`src/rtl/result_collector_pkg.sv`:
```
// Shared definitions for the execution unit and the result collector.
//   - Status flag bit positions (OVF, ERROR, EVEN, SINGLE)
//   - Result word width, statistics counter width
//   - Entry type {data, status} as stored in the collector FIFO
package result_collector_pkg;

  localparam int unsigned DataW = 8;  // execution unit operand/result width
  localparam int unsigned CntW  = 8;  // statistics counter width

  localparam int unsigned StatusW         = 4;
  localparam int unsigned StatusOvfBit    = 3;
  localparam int unsigned StatusErrBit    = 2;
  localparam int unsigned StatusEvenBit   = 1;
  localparam int unsigned StatusSingleBit = 0;

  typedef logic [StatusW-1:0] status_t;

  typedef struct packed {
    logic [DataW-1:0] data;
    status_t          status;
  } entry_t;

endpackage

```
`src/rtl/result_collector_if.sv`:
```
// Result handshake bundle between an execution unit / downstream consumer and the collector.
//   Upstream:   i_valid, i_data, i_status -> collector; o_ready <- collector
//   Downstream: o_valid, o_data, o_status <- collector; i_ready -> collector
// master: the environment driving results and accepting entries; slave: the collector.
interface result_collector_if
  import result_collector_pkg::*;
#(
  parameter int unsigned BITS = DataW
);
  logic            i_valid;
  logic [BITS-1:0] i_data;
  status_t         i_status;
  logic            o_ready;
  logic            o_valid;
  logic [BITS-1:0] o_data;
  status_t         o_status;
  logic            i_ready;

  modport master (
    output i_valid, i_data, i_status, i_ready,
    input  o_ready, o_valid, o_data, o_status
  );

  modport slave (
    input  i_valid, i_data, i_status, i_ready,
    output o_ready, o_valid, o_data, o_status
  );
endinterface

```
`src/rtl/result_collector_sat_counter.sv`:
```
// Saturating event counter.
//   i_clk   clock, rising edge
//   i_rst   synchronous active-low reset
//   clr_i   synchronous clear, wins over inc_i
//   inc_i   count one event (ignored once at all-ones)
//   cnt_o   current count
module sat_counter
  import result_collector_pkg::*;
#(
  parameter int unsigned W = CntW
) (
  input  logic         i_clk,
  input  logic         i_rst,
  input  logic         clr_i,
  input  logic         inc_i,
  output logic [W-1:0] cnt_o
);

  logic [W-1:0] cnt_q, cnt_d;

  always_comb begin
    cnt_d = cnt_q;
    if (clr_i) begin
      cnt_d = '0;
    end else if (inc_i && (cnt_q != '1)) begin
      cnt_d = cnt_q + W'(1);
    end
  end

  always_ff @(posedge i_clk) begin
    if (!i_rst) begin
      cnt_q <= '0;
    end else begin
      cnt_q <= cnt_d;
    end
  end

  assign cnt_o = cnt_q;

endmodule

```
`src/rtl/result_collector.sv`:
```
// Result collector: DEPTH-entry FIFO of {data, status} words from the execution unit, with
// error/overflow/drop statistics and a sticky error flag.
//   i_clk, i_rst     clock (rising edge), synchronous active-low reset
//   bus_io           result handshake (slave side): upstream write, downstream read
//   i_clr            synchronous clear of counters and sticky flag (FIFO untouched)
//   o_count          occupancy
//   o_err_cnt        accepted ERROR-flagged writes (saturating)
//   o_ovf_cnt        accepted OVF-flagged writes (saturating)
//   o_drop_cnt       results offered while full (saturating)
//   o_sticky_err     set by any accepted ERROR-flagged write
module result_collector
  import result_collector_pkg::*;
#(
  parameter int unsigned BITS  = DataW,
  parameter int unsigned DEPTH = 4
) (
  input  logic                    i_clk,
  input  logic                    i_rst,
  result_collector_if.slave       bus_io,
  input  logic                    i_clr,
  output logic [$clog2(DEPTH):0]  o_count,
  output logic [CntW-1:0]         o_err_cnt,
  output logic [CntW-1:0]         o_ovf_cnt,
  output logic [CntW-1:0]         o_drop_cnt,
  output logic                    o_sticky_err
);

  localparam int unsigned PtrW   = $clog2(DEPTH);
  localparam int unsigned CountW = PtrW + 1;

  logic [PtrW-1:0]   wr_ptr_q, wr_ptr_d, rd_ptr_q, rd_ptr_d;
  logic [CountW-1:0] count_q, count_d;
  logic              sticky_q, sticky_d;
  entry_t            mem_q [DEPTH];
  entry_t            head;

  logic ready, valid, wr_en, rd_en;
  logic err_inc, ovf_inc, drop_inc;

  always_comb begin
    ready    = count_q < CountW'(DEPTH);
    valid    = count_q != '0;
    // Full blocks the write even when a read frees a slot this cycle.
    wr_en    = bus_io.i_valid && ready;
    rd_en    = valid && bus_io.i_ready;
    drop_inc = bus_io.i_valid && !ready;
    err_inc  = wr_en && bus_io.i_status[StatusErrBit];
    ovf_inc  = wr_en && bus_io.i_status[StatusOvfBit];

    wr_ptr_d = wr_en ? wr_ptr_q + PtrW'(1) : wr_ptr_q;
    rd_ptr_d = rd_en ? rd_ptr_q + PtrW'(1) : rd_ptr_q;
    count_d  = count_q + CountW'(wr_en) - CountW'(rd_en);
    sticky_d = i_clr ? 1'b0 : (sticky_q | err_inc);
  end

  always_comb begin
    head            = mem_q[rd_ptr_q];
    bus_io.o_ready  = ready;
    bus_io.o_valid  = valid;
    bus_io.o_data   = valid ? BITS'(head.data) : '0;
    bus_io.o_status = valid ? head.status : '0;
  end

  always_ff @(posedge i_clk) begin
    if (!i_rst) begin
      wr_ptr_q <= '0;
      rd_ptr_q <= '0;
      count_q  <= '0;
      sticky_q <= 1'b0;
    end else begin
      wr_ptr_q <= wr_ptr_d;
      rd_ptr_q <= rd_ptr_d;
      count_q  <= count_d;
      sticky_q <= sticky_d;
    end
  end

  // Storage needs no reset: occupancy gates visibility of every slot.
  always_ff @(posedge i_clk) begin
    if (i_rst && wr_en) begin
      mem_q[wr_ptr_q] <= '{data: DataW'(bus_io.i_data), status: bus_io.i_status};
    end
  end

  sat_counter #(.W(CntW)) u_err_cnt (
    .i_clk (i_clk),
    .i_rst (i_rst),
    .clr_i (i_clr),
    .inc_i (err_inc),
    .cnt_o (o_err_cnt)
  );

  sat_counter #(.W(CntW)) u_ovf_cnt (
    .i_clk (i_clk),
    .i_rst (i_rst),
    .clr_i (i_clr),
    .inc_i (ovf_inc),
    .cnt_o (o_ovf_cnt)
  );

  sat_counter #(.W(CntW)) u_drop_cnt (
    .i_clk (i_clk),
    .i_rst (i_rst),
    .clr_i (i_clr),
    .inc_i (drop_inc),
    .cnt_o (o_drop_cnt)
  );

  assign o_count      = count_q;
  assign o_sticky_err = sticky_q;

endmodule
```
`src/flat_wrapper.sv`:
```
// flat-port wrapper written by rule: the top's interface ports become plain ports
module result_collector_flat import result_collector_pkg::*;
#(
  parameter int unsigned BITS  = DataW,
  parameter int unsigned DEPTH = 4
)
  (i_clk, i_rst, i_clr, o_count, o_err_cnt, o_ovf_cnt, o_drop_cnt, o_sticky_err, bus_io_i_valid, bus_io_i_data, bus_io_i_status, bus_io_i_ready, bus_io_o_ready, bus_io_o_valid, bus_io_o_data, bus_io_o_status);
  result_collector_if #(.BITS(BITS)) bus_io_i ();
  input  logic i_clk;
  input  logic i_rst;
  input  logic i_clr;
  output logic [$clog2(DEPTH):0] o_count;
  output logic [CntW-1:0] o_err_cnt;
  output logic [CntW-1:0] o_ovf_cnt;
  output logic [CntW-1:0] o_drop_cnt;
  output logic o_sticky_err;
  input wire logic [$bits(bus_io_i.i_valid)-1:0] bus_io_i_valid;
  input wire logic [$bits(bus_io_i.i_data)-1:0] bus_io_i_data;
  input wire logic [$bits(bus_io_i.i_status)-1:0] bus_io_i_status;
  input wire logic [$bits(bus_io_i.i_ready)-1:0] bus_io_i_ready;
  output wire logic [$bits(bus_io_i.o_ready)-1:0] bus_io_o_ready;
  output wire logic [$bits(bus_io_i.o_valid)-1:0] bus_io_o_valid;
  output wire logic [$bits(bus_io_i.o_data)-1:0] bus_io_o_data;
  output wire logic [$bits(bus_io_i.o_status)-1:0] bus_io_o_status;
  assign bus_io_i.i_valid = bus_io_i_valid;
  assign bus_io_i.i_data = bus_io_i_data;
  assign bus_io_i.i_status = bus_io_i_status;
  assign bus_io_i.i_ready = bus_io_i_ready;
  assign bus_io_o_ready = bus_io_i.o_ready;
  assign bus_io_o_valid = bus_io_i.o_valid;
  assign bus_io_o_data = bus_io_i.o_data;
  assign bus_io_o_status = bus_io_i.o_status;
  result_collector #(.BITS(BITS), .DEPTH(DEPTH)) u_core (.i_clk(i_clk), .i_rst(i_rst), .bus_io(bus_io_i), .i_clr(i_clr), .o_count(o_count), .o_err_cnt(o_err_cnt), .o_ovf_cnt(o_ovf_cnt), .o_drop_cnt(o_drop_cnt), .o_sticky_err(o_sticky_err));
endmodule
```
`config.mk`:
```
export PLATFORM = asap7
export DESIGN_NAME = result_collector_flat
export DESIGN_NICKNAME = d
export VERILOG_FILES = /design/src/rtl/result_collector_pkg.sv /design/src/rtl/result_collector_if.sv /design/src/rtl/result_collector_sat_counter.sv /design/src/rtl/result_collector.sv /design/src/flat_wrapper.sv
export SDC_FILE = /design/constraint.sdc
export NUM_CORES = 1
export LEC_CHECK = 0
export ABC_CLOCK_PERIOD_IN_PS = 505
export BUFFER_PORTS_ARGS = -buffer_cell BUFx4_ASAP7_75t_R
export CAP_MARGIN = 20
export CORE_ASPECT_RATIO = 0.75
export CORE_UTILIZATION = 40
export CORNER = WC
export CTS_BUF_LIST = BUFx4_ASAP7_75t_R BUFx8_ASAP7_75t_R
export CTS_CLUSTER_DIAMETER = 40
export CTS_CLUSTER_SIZE = 10
export DETAILED_ROUTE_END_ITERATION = 8
export SLEW_MARGIN = 20
export SYNTH_ARGS = -nofsm -noshare
export SYNTH_HDL_FRONTEND = slang
export SYNTH_SLANG_ARGS = --single-unit
```
`constraint.sdc`:
```
# times in ps, capacitances in fF
create_clock -name i_clk -period 505 [get_ports i_clk]
set_clock_uncertainty 5 [all_clocks]
set_input_delay 50.5 -clock i_clk [delete_from_list [all_inputs] [get_ports i_clk]]
set_output_delay 50.5 -clock i_clk [all_outputs]
set_load 1 [all_outputs]
```
`asap7_excerpts/config.mk`:
```
# From asap7/config.mk (excerpt)
# A value set with ?= is a default, which the design's own settings replace.
export DONT_USE_CELLS          = *x1p*_ASAP7* *xp*_ASAP7*
export DONT_USE_CELLS          += SDF* ICG*
export PLACE_DENSITY ?= 0.60
export MIN_ROUTING_LAYER       ?= M2
export MIN_CLK_ROUTING_LAYER   ?= M4
export MAX_ROUTING_LAYER       ?= M7
```
`asap7_excerpts/tech.lef`:
```
# From asap7/lef/asap7_tech_1x_201209.lef (excerpt)
LAYER M1
  TYPE ROUTING ;
  DIRECTION VERTICAL ;
  PITCH 0.036 ;
  WIDTH 0.018 ;
END M1
LAYER M2
  TYPE ROUTING ;
  DIRECTION HORIZONTAL ;
  WIDTH 0.018 ;
  PITCH 0.045 0.036 ;
END M2
LAYER M3
  TYPE ROUTING ;
  DIRECTION VERTICAL ;
  PITCH 0.036 ;
  WIDTH 0.018 ;
END M3
LAYER M4
  TYPE ROUTING ;
  DIRECTION HORIZONTAL ;
  PITCH 0.048 ;
  WIDTH 0.024 ;
END M4
LAYER M5
  TYPE ROUTING ;
  DIRECTION VERTICAL ;
  PITCH 0.048 ;
  WIDTH 0.024 ;
END M5
LAYER M6
  TYPE ROUTING ;
  DIRECTION HORIZONTAL ;
  PITCH 0.064 ;
  WIDTH 0.032 ;
END M6
LAYER M7
  TYPE ROUTING ;
  DIRECTION VERTICAL ;
  PITCH 0.064 ;
  WIDTH 0.032 ;
  TYPE ROUTING ;
  DIRECTION VERTICAL ;
END M7
# From asap7/lef/asap7sc7p5t_28_R_1x_220121a.lef (excerpt)
SITE asap7sc7p5t
  CLASS CORE ;
  SIZE 0.054 BY 0.270 ;
END asap7sc7p5t
```
`asap7_excerpts/setRC.tcl`:
```
# From asap7/setRC.tcl (excerpt)
# kohm/um and fF/um, for estimates until the routed wires are extracted.
set_layer_rc -layer M2 -resistance 4.62311E-02 -capacitance 1.84542E-01
set_layer_rc -layer M3 -resistance 3.63251E-02 -capacitance 1.53955E-01
set_layer_rc -layer M4 -resistance 2.03083E-02 -capacitance 1.89434E-01
set_layer_rc -layer M5 -resistance 1.93005E-02 -capacitance 1.71593E-01
set_layer_rc -layer M6 -resistance 1.18619E-02 -capacitance 1.76146E-01
set_layer_rc -layer M7 -resistance 1.25311E-02 -capacitance 1.47030E-01
set_wire_rc -signal -resistance 3.23151E-02 -capacitance 1.73323E-01
set_wire_rc -clock -resistance 5.13971E-02 -capacitance 1.44549E-01
```
`asap7_excerpts/cells.lib`:
```
/* Parts of the Liberty data used for synthesis and timing (excerpt, values as in the source).
   Cells: for some kinds of gate, the type with the most total area after synthesis (run 1). Some
   cells of the worst setup path after layout (run 1) are included. Delay tables are given for some
   arcs of that path. All files have the units and conditions of the first. Other cells, attributes
   and tables are omitted. */
/* asap7/lib/NLDM/asap7sc7p5t_OA_RVT_SS_nldm_211120.lib.gz */
library (asap7sc7p5t_OA_RVT_SS_nldm_211120) {
  delay_model : table_lookup;
  capacitive_load_unit (1,ff);
  leakage_power_unit : "1pW";
  time_unit : "1ps";
  voltage_unit : "1V";
  input_threshold_pct_fall : 50;
  input_threshold_pct_rise : 50;
  nom_temperature : 100;
  nom_voltage : 0.63;
  output_threshold_pct_fall : 50;
  output_threshold_pct_rise : 50;
  slew_lower_threshold_pct_fall : 10;
  slew_lower_threshold_pct_rise : 10;
  slew_upper_threshold_pct_fall : 90;
  slew_upper_threshold_pct_rise : 90;
  operating_conditions (PVT_0P63V_100C) {
    process : 1;
    temperature : 100;
    voltage : 0.63;
  }
  lu_table_template (delay_template_7x7_x1) {
    variable_1 : input_net_transition;
    variable_2 : total_output_net_capacitance;
  }
  cell (OA21x2_ASAP7_75t_R) {
    area : 0.10206;
    leakage_power () {
      value : 2495.68;
    }
    pin (Y) {
      direction : output;
      function : "(A1 * B) + (A2 * B)";
      timing () {
        related_pin : "A2";
        timing_sense : positive_unate;
        timing_type : combinational;
        cell_fall (delay_template_7x7_x1) {
          index_1 ("5, 10, 20, 40, 80, 160, 320");
          index_2 ("1.44, 2.88, 5.76, 11.52, 23.04, 46.08, 92.16");
          values ( \
            "36.3542, 41.6425, 50.3107, 65.4492, 93.8916, 149.887, 261.491", \
            "37.5115, 42.8057, 51.4947, 66.6282, 95.089, 151.069, 262.691", \
            "40.2472, 45.5464, 54.2292, 69.3836, 97.8438, 153.856, 265.462", \
            "46.4492, 51.7218, 60.1648, 75.3019, 103.77, 159.76, 271.35", \
            "56.8295, 62.3002, 71.2346, 86.4536, 114.849, 170.728, 282.341", \
            "70.5312, 76.339, 85.5369, 101.148, 129.934, 185.633, 297.183", \
            "88.6394, 95.0506, 104.884, 120.912, 149.792, 206.081, 318.103" \
          );
        }
      }
    }
    pin (A1) {
      direction : input;
      capacitance : 0.513005;
      rise_capacitance : 0.508331;
      fall_capacitance : 0.513005;
    }
    pin (A2) {
      direction : input;
      capacitance : 0.542924;
      rise_capacitance : 0.542924;
      fall_capacitance : 0.542145;
    }
    pin (B) {
      direction : input;
      capacitance : 0.531608;
      rise_capacitance : 0.531608;
      fall_capacitance : 0.525547;
    }
  }
}
/* asap7/lib/NLDM/asap7sc7p5t_SEQ_RVT_SS_nldm_220123.lib */
library (asap7sc7p5t_SEQ_RVT_SS_nldm_220123) {
  lu_table_template (delay_template_7x7) {
    variable_1 : input_net_transition;
    variable_2 : total_output_net_capacitance;
  }
  cell (DFFHQNx1_ASAP7_75t_R) {
    area : 0.2916;
    leakage_power () {
      value : 3148.24;
    }
    pin (QN) {
      direction : output;
      function : "IQN";
    }
    pin (CLK) {
      direction : input;
      capacitance : 0.446638;
      rise_capacitance : 0.446567;
      fall_capacitance : 0.446638;
    }
    pin (D) {
      direction : input;
      capacitance : 0.524726;
      rise_capacitance : 0.524726;
      fall_capacitance : 0.518657;
    }
    ff (IQN,IQNN) {
      clocked_on : "CLK";
      next_state : "!D";
    }
  }
  cell (DFFHQNx2_ASAP7_75t_R) {
    area : 0.30618;
    pin (QN) {
      direction : output;
      function : "IQN";
      timing () {
        related_pin : "CLK";
        timing_sense : non_unate;
        timing_type : rising_edge;
        cell_rise (delay_template_7x7) {
          index_1 ("5, 10, 20, 40, 80, 160, 320");
          index_2 ("1.44, 2.88, 5.76, 11.52, 23.04, 46.08, 92.16");
          values ( \
            "78.6896, 87.5683, 101.587, 124.244, 163.483, 238.068, 385.693", \
            "80.509, 89.3779, 103.4, 126.055, 165.297, 239.879, 387.504", \
            "84.1702, 93.0629, 107.081, 129.742, 168.996, 243.565, 391.19", \
            "90.9783, 99.8561, 113.881, 136.535, 175.774, 250.363, 397.988", \
            "101.407, 110.293, 124.314, 146.972, 186.205, 260.792, 408.424", \
            "116.182, 125.067, 139.105, 161.771, 201.016, 275.582, 423.209", \
            "136.863, 145.749, 159.786, 182.452, 221.697, 296.338, 443.947" \
          );
        }
      }
    }
    pin (CLK) {
      direction : input;
      capacitance : 0.44817;
      rise_capacitance : 0.44817;
      fall_capacitance : 0.446599;
    }
    pin (D) {
      direction : input;
      capacitance : 0.52508;
      rise_capacitance : 0.52508;
      fall_capacitance : 0.519063;
    }
    ff (IQN,IQNN) {
      clocked_on : "CLK";
      next_state : "!D";
    }
  }
}
/* asap7/lib/NLDM/asap7sc7p5t_SIMPLE_RVT_SS_nldm_211120.lib.gz */
library (asap7sc7p5t_SIMPLE_RVT_SS_nldm_211120) {
  cell (NAND2x1_ASAP7_75t_R) {
    area : 0.08748;
    leakage_power () {
      value : 1019.9;
    }
    pin (Y) {
      direction : output;
      function : "(!A) + (!B)";
    }
    pin (A) {
      direction : input;
      capacitance : 0.924899;
      rise_capacitance : 0.924899;
      fall_capacitance : 0.89242;
    }
    pin (B) {
      direction : input;
      capacitance : 0.924444;
      rise_capacitance : 0.924352;
      fall_capacitance : 0.924444;
    }
  }
}
```
The excerpt's cells in the synthesized netlist (run 1)
Cells by type: DFFHQNx1 (number 82, total area 23.911 µm²); NAND2x1 (number 58, total area 5.074 µm²); OA21x2 (number 39, total area 3.980 µm²); types not in the excerpt (27) (number 268, total area 23.357 µm²); all cells (number 447, total area 56.323 µm²).

Slew, load and delay along the final worst setup path (run 1)
Loads are pin plus wire capacitance. Wire resistance can move a delay away from a plain table lookup.

Path kind: register to output. Clock arrival at the launching flip-flop: 91.5 ps.

Arcs: DFFHQNx2 (arc CLK->QN, edges rise->rise, wire delay to the input 0.0 ps, slew at the input 35.5 ps, fanout 8, output load 5.83 fF, arc delay 112.2 ps); BUFx3 (arc A->Y, edges rise->rise, wire delay to the input 0.2 ps, slew at the input 66.5 ps, fanout 15, output load 11.70 fF, arc delay 63.4 ps); NAND2x1 (arc B->Y, edges rise->fall, wire delay to the input 1.8 ps, slew at the input 64.3 ps, fanout 1, output load 0.51 fF, arc delay 18.8 ps); OA211x2 (arc B->Y, edges fall->fall, wire delay to the input 0.0 ps, slew at the input 21.0 ps, fanout 1, output load 0.68 fF, arc delay 54.6 ps); OA21x2 (arc A2->Y, edges fall->fall, wire delay to the input 0.1 ps, slew at the input 20.4 ps, fanout 1, output load 0.59 fF, arc delay 37.3 ps); BUFx4 (arc A->Y, edges fall->fall, wire delay to the input 0.0 ps, slew at the input 13.5 ps, fanout 1, output load 1.14 fF, arc delay 39.2 ps).

Data arrival time: 419.4 ps. Data required time: 449.5 ps. Setup slack: 30.1 ps.

==> impl_metrics.yaml, run 1 <==
clocking:
  path_clk_slew_ps: 36
  cts_htree_levels: 3
  cts_buffers: 9
  cts-root-buf: "BUFx4"
  cts_tree: "built"
  clkSinkCount: 82
  cts_buffer_depth: 2
  clk_latency_ps: 92
logic_synthesis:
  ys_seq_area_frac: 0.425
  syn_avg_cell_area_um2: 0.126
  synth_cell_type_count: 30
  synthesis.instances: 447
  synth-seq-cells: 82
  yosys.area.top_type: "DFFHQNx1"
  syn_area_um2: 56.3
  synth_area_leaders: "DFFHQNx1 42%, NAND2x1 9.0%, OA21x2 7.1%"
  syn_nets: 465
  synth_top_area_share: 0.425
  yosysWarnings: 1
critical_path:
  crit_chain: "BUFx3 > NAND2x1 > OA211x2 > OA21x2 > BUFx4"
  critical_path_class: "flop to primary output"
  crit_fanout: 15
  cp.required_ps: 450
  startpoint_type: "flop"
  endpoint: "bus_io_o_data[5]"
  slowest_delay_ps: 112
  end_kind: "primary output"
  r2r_start: "u_core.o_count[2]"
  crit_slowest_cell: "DFFHQNx2"
  r2r_slack_ps: 98
  worstPathArrival_ps: 419
  r2r_end: "u_core.u_ovf_cnt.cnt_o[4]"
  r2r_cells: 5
grt:
  track_usage: 0.0663
  grt_pass1_vias: 3585
  grt_remaining_overflow: 0
  grt_pass1_wl_um: 1650
  grt_max_degree: 25
timing:
  final_max_slew_viol_count: 0
  tns_ps: 0
  min_period_ps: 475
  worstMarginPinSlew_ps: 121
  grt_setup_unrepaired: "no"
  max_slew_margin: 0.621
  hold_violations: 0
  post-route-period-util: 0.940
  max_freq_mhz: 2110
  setup_viol: 0
detailed_routing:
  drc: 0
  drt_iter0_drc: 76
  vias: 3752
  ant_nets: 0
  routed_wl_um: 996
  drt_pre_antenna_iters: 4
  via_per_inst: 6.36
  post_drt_wl_per_cell_um: 1.69
finish:
  layout_commonest_cell: "DFFHQNx1"
  instances_no_fill: 590
  nets: 529
  drive_gt1_frac: 0.376
  area_growth_pct: 16.2
  final.fill_count: 733
  final_cell_mix: "81 x DFFHQNx1, 68 x BUFx4, 59 x INVx1"
  fin_area_um2: 65.4
  diodes: 0
pwr:
  combPwrFrac: 0.401
  max-vdd-ir-drop_uv: 2380
  p_switching_uw: 180
  leakage_nw: 851
  sw_frac_of_total: 0.298
  internal-power_uw: 424
  clkPwrFrac: 0.135
  powerDensity_nw_per_um2: 9250
  pwr-share-seq: 0.465
floorplanning:
  num_rows: 37
  initial_core_util: 0.413
  dieWidth_um: 15.7
  dieArea_um2: 193
  dieHeight_um: 12.3
  io_pins: 59
  coreArea_um2: 136
run:
  max_cap_viol_count: 0
place:
  dp_hpwl_um: 693
  io_buffers: 58
  gp_congestion: 0.541
  placed_cells: 556
  place_area_um2: 62.7
min_path:
  hold_class: "input port to flop"
run_status:
  status: "complete, no violations"
[cells by family after synthesis]
group           share of synthesized area
simple gates                        0.234
compound gates                      0.228
buf+inv                            0.0940
flops                               0.425
xor+xnor                           0.0142
fa+ha+maj                         0.00595
[final cells by class]
| type | instances | area, um^2 | area share |
|---|---|---|---|
| multi-input combinational | 272 | 27.1 | 0.415 |
| sequential | 82 | 23.9 | 0.366 |
| timing repair buffer | 85 | 8.11 | 0.124 |
| inverter | 61 | 2.70 | 0.0412 |
| tap | 74 | 2.16 | 0.0330 |
| clock buffer | 10 | 1.02 | 0.0156 |
| clock inverter | 6 | 0.394 | 0.00602 |
[power groups by stage]
stage | clock network [mW] | logic, mW | registers [mW]
floorplan | 0 | 0.192 | 0.283
global placement | 0 | 0.240 | 0.288
finish | 0.0815 | 0.242 | 0.281
CTS | 0.0836 | 0.243 | 0.282
detailed placement | 0 | 0.240 | 0.288
global route | 0.0886 | 0.256 | 0.284
[sequential cells by signal, summed over array words and instances, names as in the netlist, named ones only]
signal / cells
u_core.mem_q: 48
u_core.u_drop_cnt.cnt_o: 8
u_core.u_err_cnt.cnt_o: 8
u_core.u_ovf_cnt.cnt_o: 8
u_core.o_count: 3
u_core.rd_ptr_q: 2
u_core.wr_ptr_q: 2
u_core.o_sticky_err: 1
[worst min-delay path by stage]
stage                                   start                        end  depth (start not counted)
finish                         bus_io_i_ready                       flop                          3
CTS                        bus_io_i_status[3]         u_core.mem_q[0][3]                          2
global route                   bus_io_i_ready                       flop                          3
floorplan                    bus_io_i_data[6]        u_core.mem_q[0][10]                          1
detailed placement  u_core.u_err_cnt.cnt_o[0]  u_core.u_err_cnt.cnt_o[0]                          1
global placement    u_core.u_ovf_cnt.cnt_o[1]  u_core.u_ovf_cnt.cnt_o[1]                          1
[critical path: cells and delay by family (launching register included)]
kind,cells,cell delay [ps]
buffers and inverters,2,103
AOI/OAI and AO/OA,2,92
DFF,1,112
and+or+nand+nor,1,19
[through the flow]
stage	power, mW	hold slack, ps	setup slack (ps)	utilization
2_1_floorplan	0.475	58.2	95.3	-
3_3_place_gp	0.528	83.5	106	0.459
3_5_place_dp	0.529	83.4	102	0.459
4_1_cts	0.608	0.720	5.09	0.475
5_1_grt	0.629	10.2	8.67	0.479
6_report	0.605	17.4	30.1	0.479
[synth_stat cells, drive strengths merged]
master / number
NOR3: 3
FA: 1
AND3: 14
XOR2: 1
AND2: 6
OA211: 34
AO21: 35
AOI21: 7
OR5: 2
AOI211: 1
OR2: 4
MAJ: 1
OA21: 39
AND5: 3
OR4: 9
DFFHQN: 82
XNOR2: 4
OR3: 6
NOR2: 33
NAND2: 58
OAI21: 7
INV: 61
BUF: 32
AND4: 1
NAND3: 3
[layer usage]
metal  part of all wire  track usage  wire length [um]
M7                    0            0                 0
M6                    0            0                 0
M5                0.046       0.0257                46
M4                0.067       0.0221                67
M3                 0.44        0.123               438
M2                 0.44        0.155               443
[what timing repair did]
action                                  4_1_cts  5_1_grt
hold buffers                                 11        2
endpoints found under the hold margin        39        7
resized for setup                             0        1
setup buffers                                 0        5
endpoints found under the setup margin        0       12
(Power assumes the default switching activity.)
==> run 2, diff against run 1 <==
- GPL_TIMING_DRIVEN: unset -> 0
==> impl_metrics.yaml, run 2 (synthesis results as in run 1) <==
run_status:
  status: "complete, no violations"
timing:
  max_freq_mhz: 2060
  worstMarginPinSlew_ps: 109
  post-route-period-util: 0.962
  final_max_slew_viol_count: 0
  max_slew_margin: 0.659
  setup_viol: 0
  hold_violations: 0
  min_period_ps: 486
  grt_setup_unrepaired: "no"
  tns_ps: 0
critical_path:
  startpoint_type: "flop"
  crit_fanout: 10
  critPathMostFrequentCell: "BUFx3"
  worstPathArrival_ps: 430
  slowest_delay_ps: 92
  cp.required_ps: 450
  crit_chain: "BUFx3 > BUFx3 > OA211x2 > OA21x2 > BUFx4"
  critical_path_class: "flop to primary output"
  end_kind: "primary output"
  crit_slowest_cell: "DFFHQNx1"
pwr:
  powerDensity_nw_per_um2: 9300
  pwr-share-seq: 0.448
  clkPwrFrac: 0.149
  max-vdd-ir-drop_uv: 2380
  combPwrFrac: 0.402
  power_uw: 624
  leakage_nw: 895
  internal-power_uw: 441
  p_switching_uw: 183
  sw_frac_of_total: 0.293
clocking:
  cts_tree: "built"
  cts_buffer_depth: 2
  path_clk_slew_ps: 37
  cts-root-buf: "BUFx4"
  cts_buffers: 9
  clkSinkCount: 82
  clk_latency_ps: 93
  cts_htree_levels: 3
finish:
  layout_commonest_cell: "DFFHQNx1"
  drive_gt1_frac: 0.395
  regArea_um2: 23.9
  regMostFlops: "u_core.mem_q"
  largest_reg_flops: 48
  area_growth_pct: 19.2
  diodes: 0
  multi_input_area_um2: 27.3
  nets: 546
  final_cell_mix: "82 x DFFHQNx1, 67 x BUFx4, 59 x INVx1"
  final.fill_count: 743
detailed_routing:
  via_per_inst: 6.73
  drc: 0
  ant_nets: 0
  drt_pre_antenna_iters: 4
  drt_iter0_drc: 75
  routed_wl_um: 1140
  vias: 4077
  post_drt_wl_per_cell_um: 1.88
grt:
  grt_pass1_wl_um: 1800
  track_usage: 0.0745
  grt_remaining_overflow: 0
  grt_max_degree: 13
  grt_pass1_vias: 3663
min_path:
  hold_class: "input port to flop"
place:
  io_buffers: 57
  gp_congestion: 0.553
  dp_hpwl_um: 799
floorplanning:
  dieWidth_um: 15.7
  dieArea_um2: 193
  dieHeight_um: 12.3
  initial_core_util: 0.413
  io_pins: 59
  num_rows: 37
  coreArea_um2: 136
run:
  max_cap_viol_count: 0
==> run 2: cell types whose count changed in the layout (fill, tap and decap cells not counted) <==
| cell | change |
|---|---|
| BUFx2 | +13 |
| BUFx3 | +3 |
| BUFx8 | +3 |
| INVx2 | -3 |
| BUFx4f | +2 |
| BUFx4 | -1 |
| DFFHQNx1 | +1 |
| DFFHQNx2 | -1 |
| INVx4 | -1 |
| NAND3x1 | -1 |
| NAND3x2 | +1 |
==> run 2: through the flow <==
| step | setup WS (ps) | util | cells | hold WS, ps | area, um^2 |
|---|---|---|---|---|---|
| 5_1_grt | 1.99 | 0.492 | 606 | 6.16 | 67.1 |
| 3_3_place_gp | 72.9 | 0.471 | 578 | 83.5 | 64.3 |
| 2_1_floorplan | 95.3 | - | 447 | 58.2 | 56.3 |
| 6_report | 19.4 | 0.492 | 606 | 11.4 | 67.1 |
| 3_5_place_dp | 71.1 | 0.471 | 578 | 83.3 | 64.3 |
| 4_1_cts | 5.98 | 0.492 | 606 | 7.94 | 67.1 |
==> run 2: final cells by class <==
type | count | area share
repair buffers | 70 | 0.101
clock buffers | 13 | 0.0230
inverters | 61 | 0.0402
multi-input cells | 272 | 0.406
well taps | 74 | 0.0321
clock inverters | 2 | 0.00195
plain buffers | 32 | 0.0400
flip-flops and latches | 82 | 0.356
==> run 2: power groups by stage <==
stage / clock (mW) / combinational, mW / sequential, mW
after floorplan: 0 / 0.192 / 0.283
after global placement: 0 / 0.246 / 0.286
after detailed placement: 0 / 0.248 / 0.286
after CTS: 0.0953 / 0.252 / 0.280
after global routing: 0.0998 / 0.265 / 0.283
final: 0.0933 / 0.251 / 0.280
==> run 2: per-layer routing <==
layer	GRT usage	wire [um]	vias to the layer above
M1	-	-	1629
M2	0.188	515	2185
M3	0.129	479	216
M4	0.0258	101	47
M5	0.0249	42	0
M6	0	0	0
M7	0	0	-
==> run 2: worst paths after layout <==
path / start / to / slack, ps / cells past startpoint
worst min register to register: u_core.u_err_cnt.cnt_o[0] / u_core.u_err_cnt.cnt_o[0] / 84 / 1
worst max-delay path: flop / bus_io_o_status[3] / 19 / 5
worst min-delay path: i_rst / u_core.wr_ptr_q[1] / 11 / 3
worst max register to register: u_core.o_count[2] / u_core.mem_q[3][10] / 86 / 6
==> run 2: timing repair <==
| item | 4_1_cts | 5_1_grt |
|---|---|---|
| hold buffers | 13 | 0 |
| gates resized for setup | 4 | 2 |
| hold endpoints to repair | 50 | 0 |
| endpoints found under the setup margin | 12 | 10 |
| setup buffers | 0 | 0 |
==> run 2: critical path: cells and delay by family (launching register included) <==
| family | cells | cell delay (ps) |
|---|---|---|
| flops | 1 | 92 |
| buf+inv | 3 | 146 |
| compound gates | 2 | 93 |
==> run 3, diff against run 2 <==
==> constraint.sdc (replaced) <==
# times in ps, capacitances in fF
create_clock -name i_clk -period 505 [get_ports i_clk]
set_clock_uncertainty 5 [all_clocks]
set_input_delay 75.75 -clock i_clk [delete_from_list [all_inputs] [get_ports i_clk]]
set_output_delay 75.75 -clock i_clk [all_outputs]
set_load 1 [all_outputs]
==> impl_metrics.yaml, run 3 (synthesis results as in run 1) <==
clocking:
  path_clk_slew_ps: 37
  clkSinkCount: 82
  holdBufCountCts: 0
  cts_tree: "built"
  cts-root-buf: "BUFx4"
  cts_buffers: 9
  cts_htree_levels: 3
  cts_buffer_depth: 2
  clk_latency_ps: 93
pwr:
  powerDensity_nw_per_um2: 9410
  leakage_nw: 901
  power_uw: 630
  max-vdd-ir-drop_uv: 2470
finish:
  finish.utilization: 0.490
  instances_no_fill: 599
  area_growth_pct: 18.8
  nets: 539
  largest_reg_flops: 48
  diodes: 0
  fin_area_um2: 66.9
  layout_commonest_cell: "DFFHQNx1"
  final_cell_mix: "81 x DFFHQNx1, 67 x BUFx4, 59 x INVx1"
  regMostFlops: "u_core.mem_q"
  final.fill_count: 741
  drive_gt1_frac: 0.389
floorplanning:
  dieArea_um2: 193
  initial_core_util: 0.413
  coreArea_um2: 136
  num_rows: 37
  dieHeight_um: 12.3
  dieWidth_um: 15.7
  io_pins: 59
critical_path:
  crit_chain: "INVx1 > BUFx3 > OA211x2 > OA21x2 > BUFx4"
  end_kind: "primary output"
  cp_top_family: "buffers and inverters"
  endpoint: "bus_io_o_data[0]"
  startpoint_type: "flop"
  cp.required_ps: 424
  critical_path_class: "flop to primary output"
  worstPathArrival_ps: 407
  r2r_slack_ps: 72
  r2r_end: "u_core.mem_q[3][10]"
  crit_fanout: 10
  cp.depth: 5
  r2r_start: "u_core.o_count[2]"
  crit_slowest_cell: "DFFHQNx1"
  crit_buf_inv: 3
  slowest_delay_ps: 98
  r2r_cells: 7
detailed_routing:
  drt_iter0_drc: 85
  drc: 0
  via_per_inst: 6.72
  routed_wl_um: 1140
  ant_nets: 0
  vias: 4026
  post_drt_wl_per_cell_um: 1.89
  drt_pre_antenna_iters: 4
timing:
  holdWs_ps: 10.9
  max_slew_margin: 0.658
  min_period_ps: 488
  tns_ps: 0
  max_freq_mhz: 2050
  post-route-period-util: 0.967
  grt_setup_unrepaired: "yes"
  final_max_slew_viol_count: 0
  worstMarginPinSlew_ps: 109
  layout_setup_ws_ps: 16.8
  setup_viol: 0
  hold_violations: 0
grt:
  track_usage: 0.0747
  grt_remaining_overflow: 0
  grt_pass1_vias: 3632
  grt_max_degree: 13
  grt_pass1_wl_um: 1810
place:
  dp_hpwl_um: 799
  placed_cells: 578
  io_buffers: 57
  place_ws_ps: 62.0
  gp_congestion: 0.553
  place_area_um2: 64.3
run:
  max_cap_viol_count: 0
min_path:
  hold_class: "input port to flop"
run_status:
  status: "complete, no violations"
run 3: cell types whose count changed in the layout (fill, tap and decap cells not counted), sizes merged:
cell / delta
BUF: -7
run 3: where the power goes:
part | leakage (nW) | switching (mW) | internal (mW)
combinational | 631 | 0.0971 | 0.159
sequential | 242 | 0.0375 | 0.242
clock | 28.2 | 0.0488 | 0.0444
total | 901 | 0.183 | 0.446
run 3: worst min-delay path by stage:
stage / cells past startpoint / startpoint / endpoint / slack, ps
after floorplan: 1 / u_core.u_ovf_cnt.cnt_o[1] / u_core.u_ovf_cnt.cnt_o[1] / 78
after global placement: 1 / u_core.u_err_cnt.cnt_o[0] / u_core.u_err_cnt.cnt_o[0] / 83
after detailed placement: 1 / u_core.u_err_cnt.cnt_o[0] / u_core.u_err_cnt.cnt_o[0] / 83
after CTS: 2 / i_rst / u_core.wr_ptr_q[1] / 7
after global routing: 2 / i_rst / u_core.wr_ptr_q[1] / 4
final: 2 / i_rst / u_core.wr_ptr_q[1] / 11
run 3: worst reg2reg max path, stage by stage, from the launching register on:
cell and delay [ps]:
DFFHQNx1 86, BUFx2 38, NAND2x1 36, OR4x1 66, BUFx2 48, BUFx2 70
NAND2x1 32, OA21x2 34
run 3: per-layer routing:
layer	wire (um)	global-route usage	share of wire
M3	482	0.130	0.42
M5	39	0.0238	0.034
M7	0	0	0
M2	514	0.188	0.45
M6	0	0	0
M4	99	0.0254	0.087
run 3: repair_timing:
| action | 4_1_cts | 5_1_grt |
|---|---|---|
| gates resized for setup | 9 | 6 |
| setup endpoints to repair | 13 | 11 |
| setup buffers | 4 | 2 |
| pin swaps | 0 | 1 |
run 3: final cells by class:
type	instances	area, um^2	share of cell area
buffer	32	2.87	0.0429
clock buffer	13	1.55	0.0231
clock inverter	2	0.131	0.00196
inverter	61	2.70	0.0403
multi-input combinational	272	27.3	0.407
sequential	82	23.9	0.358
tap	74	2.16	0.0322
timing repair buffer	63	6.34	0.0948
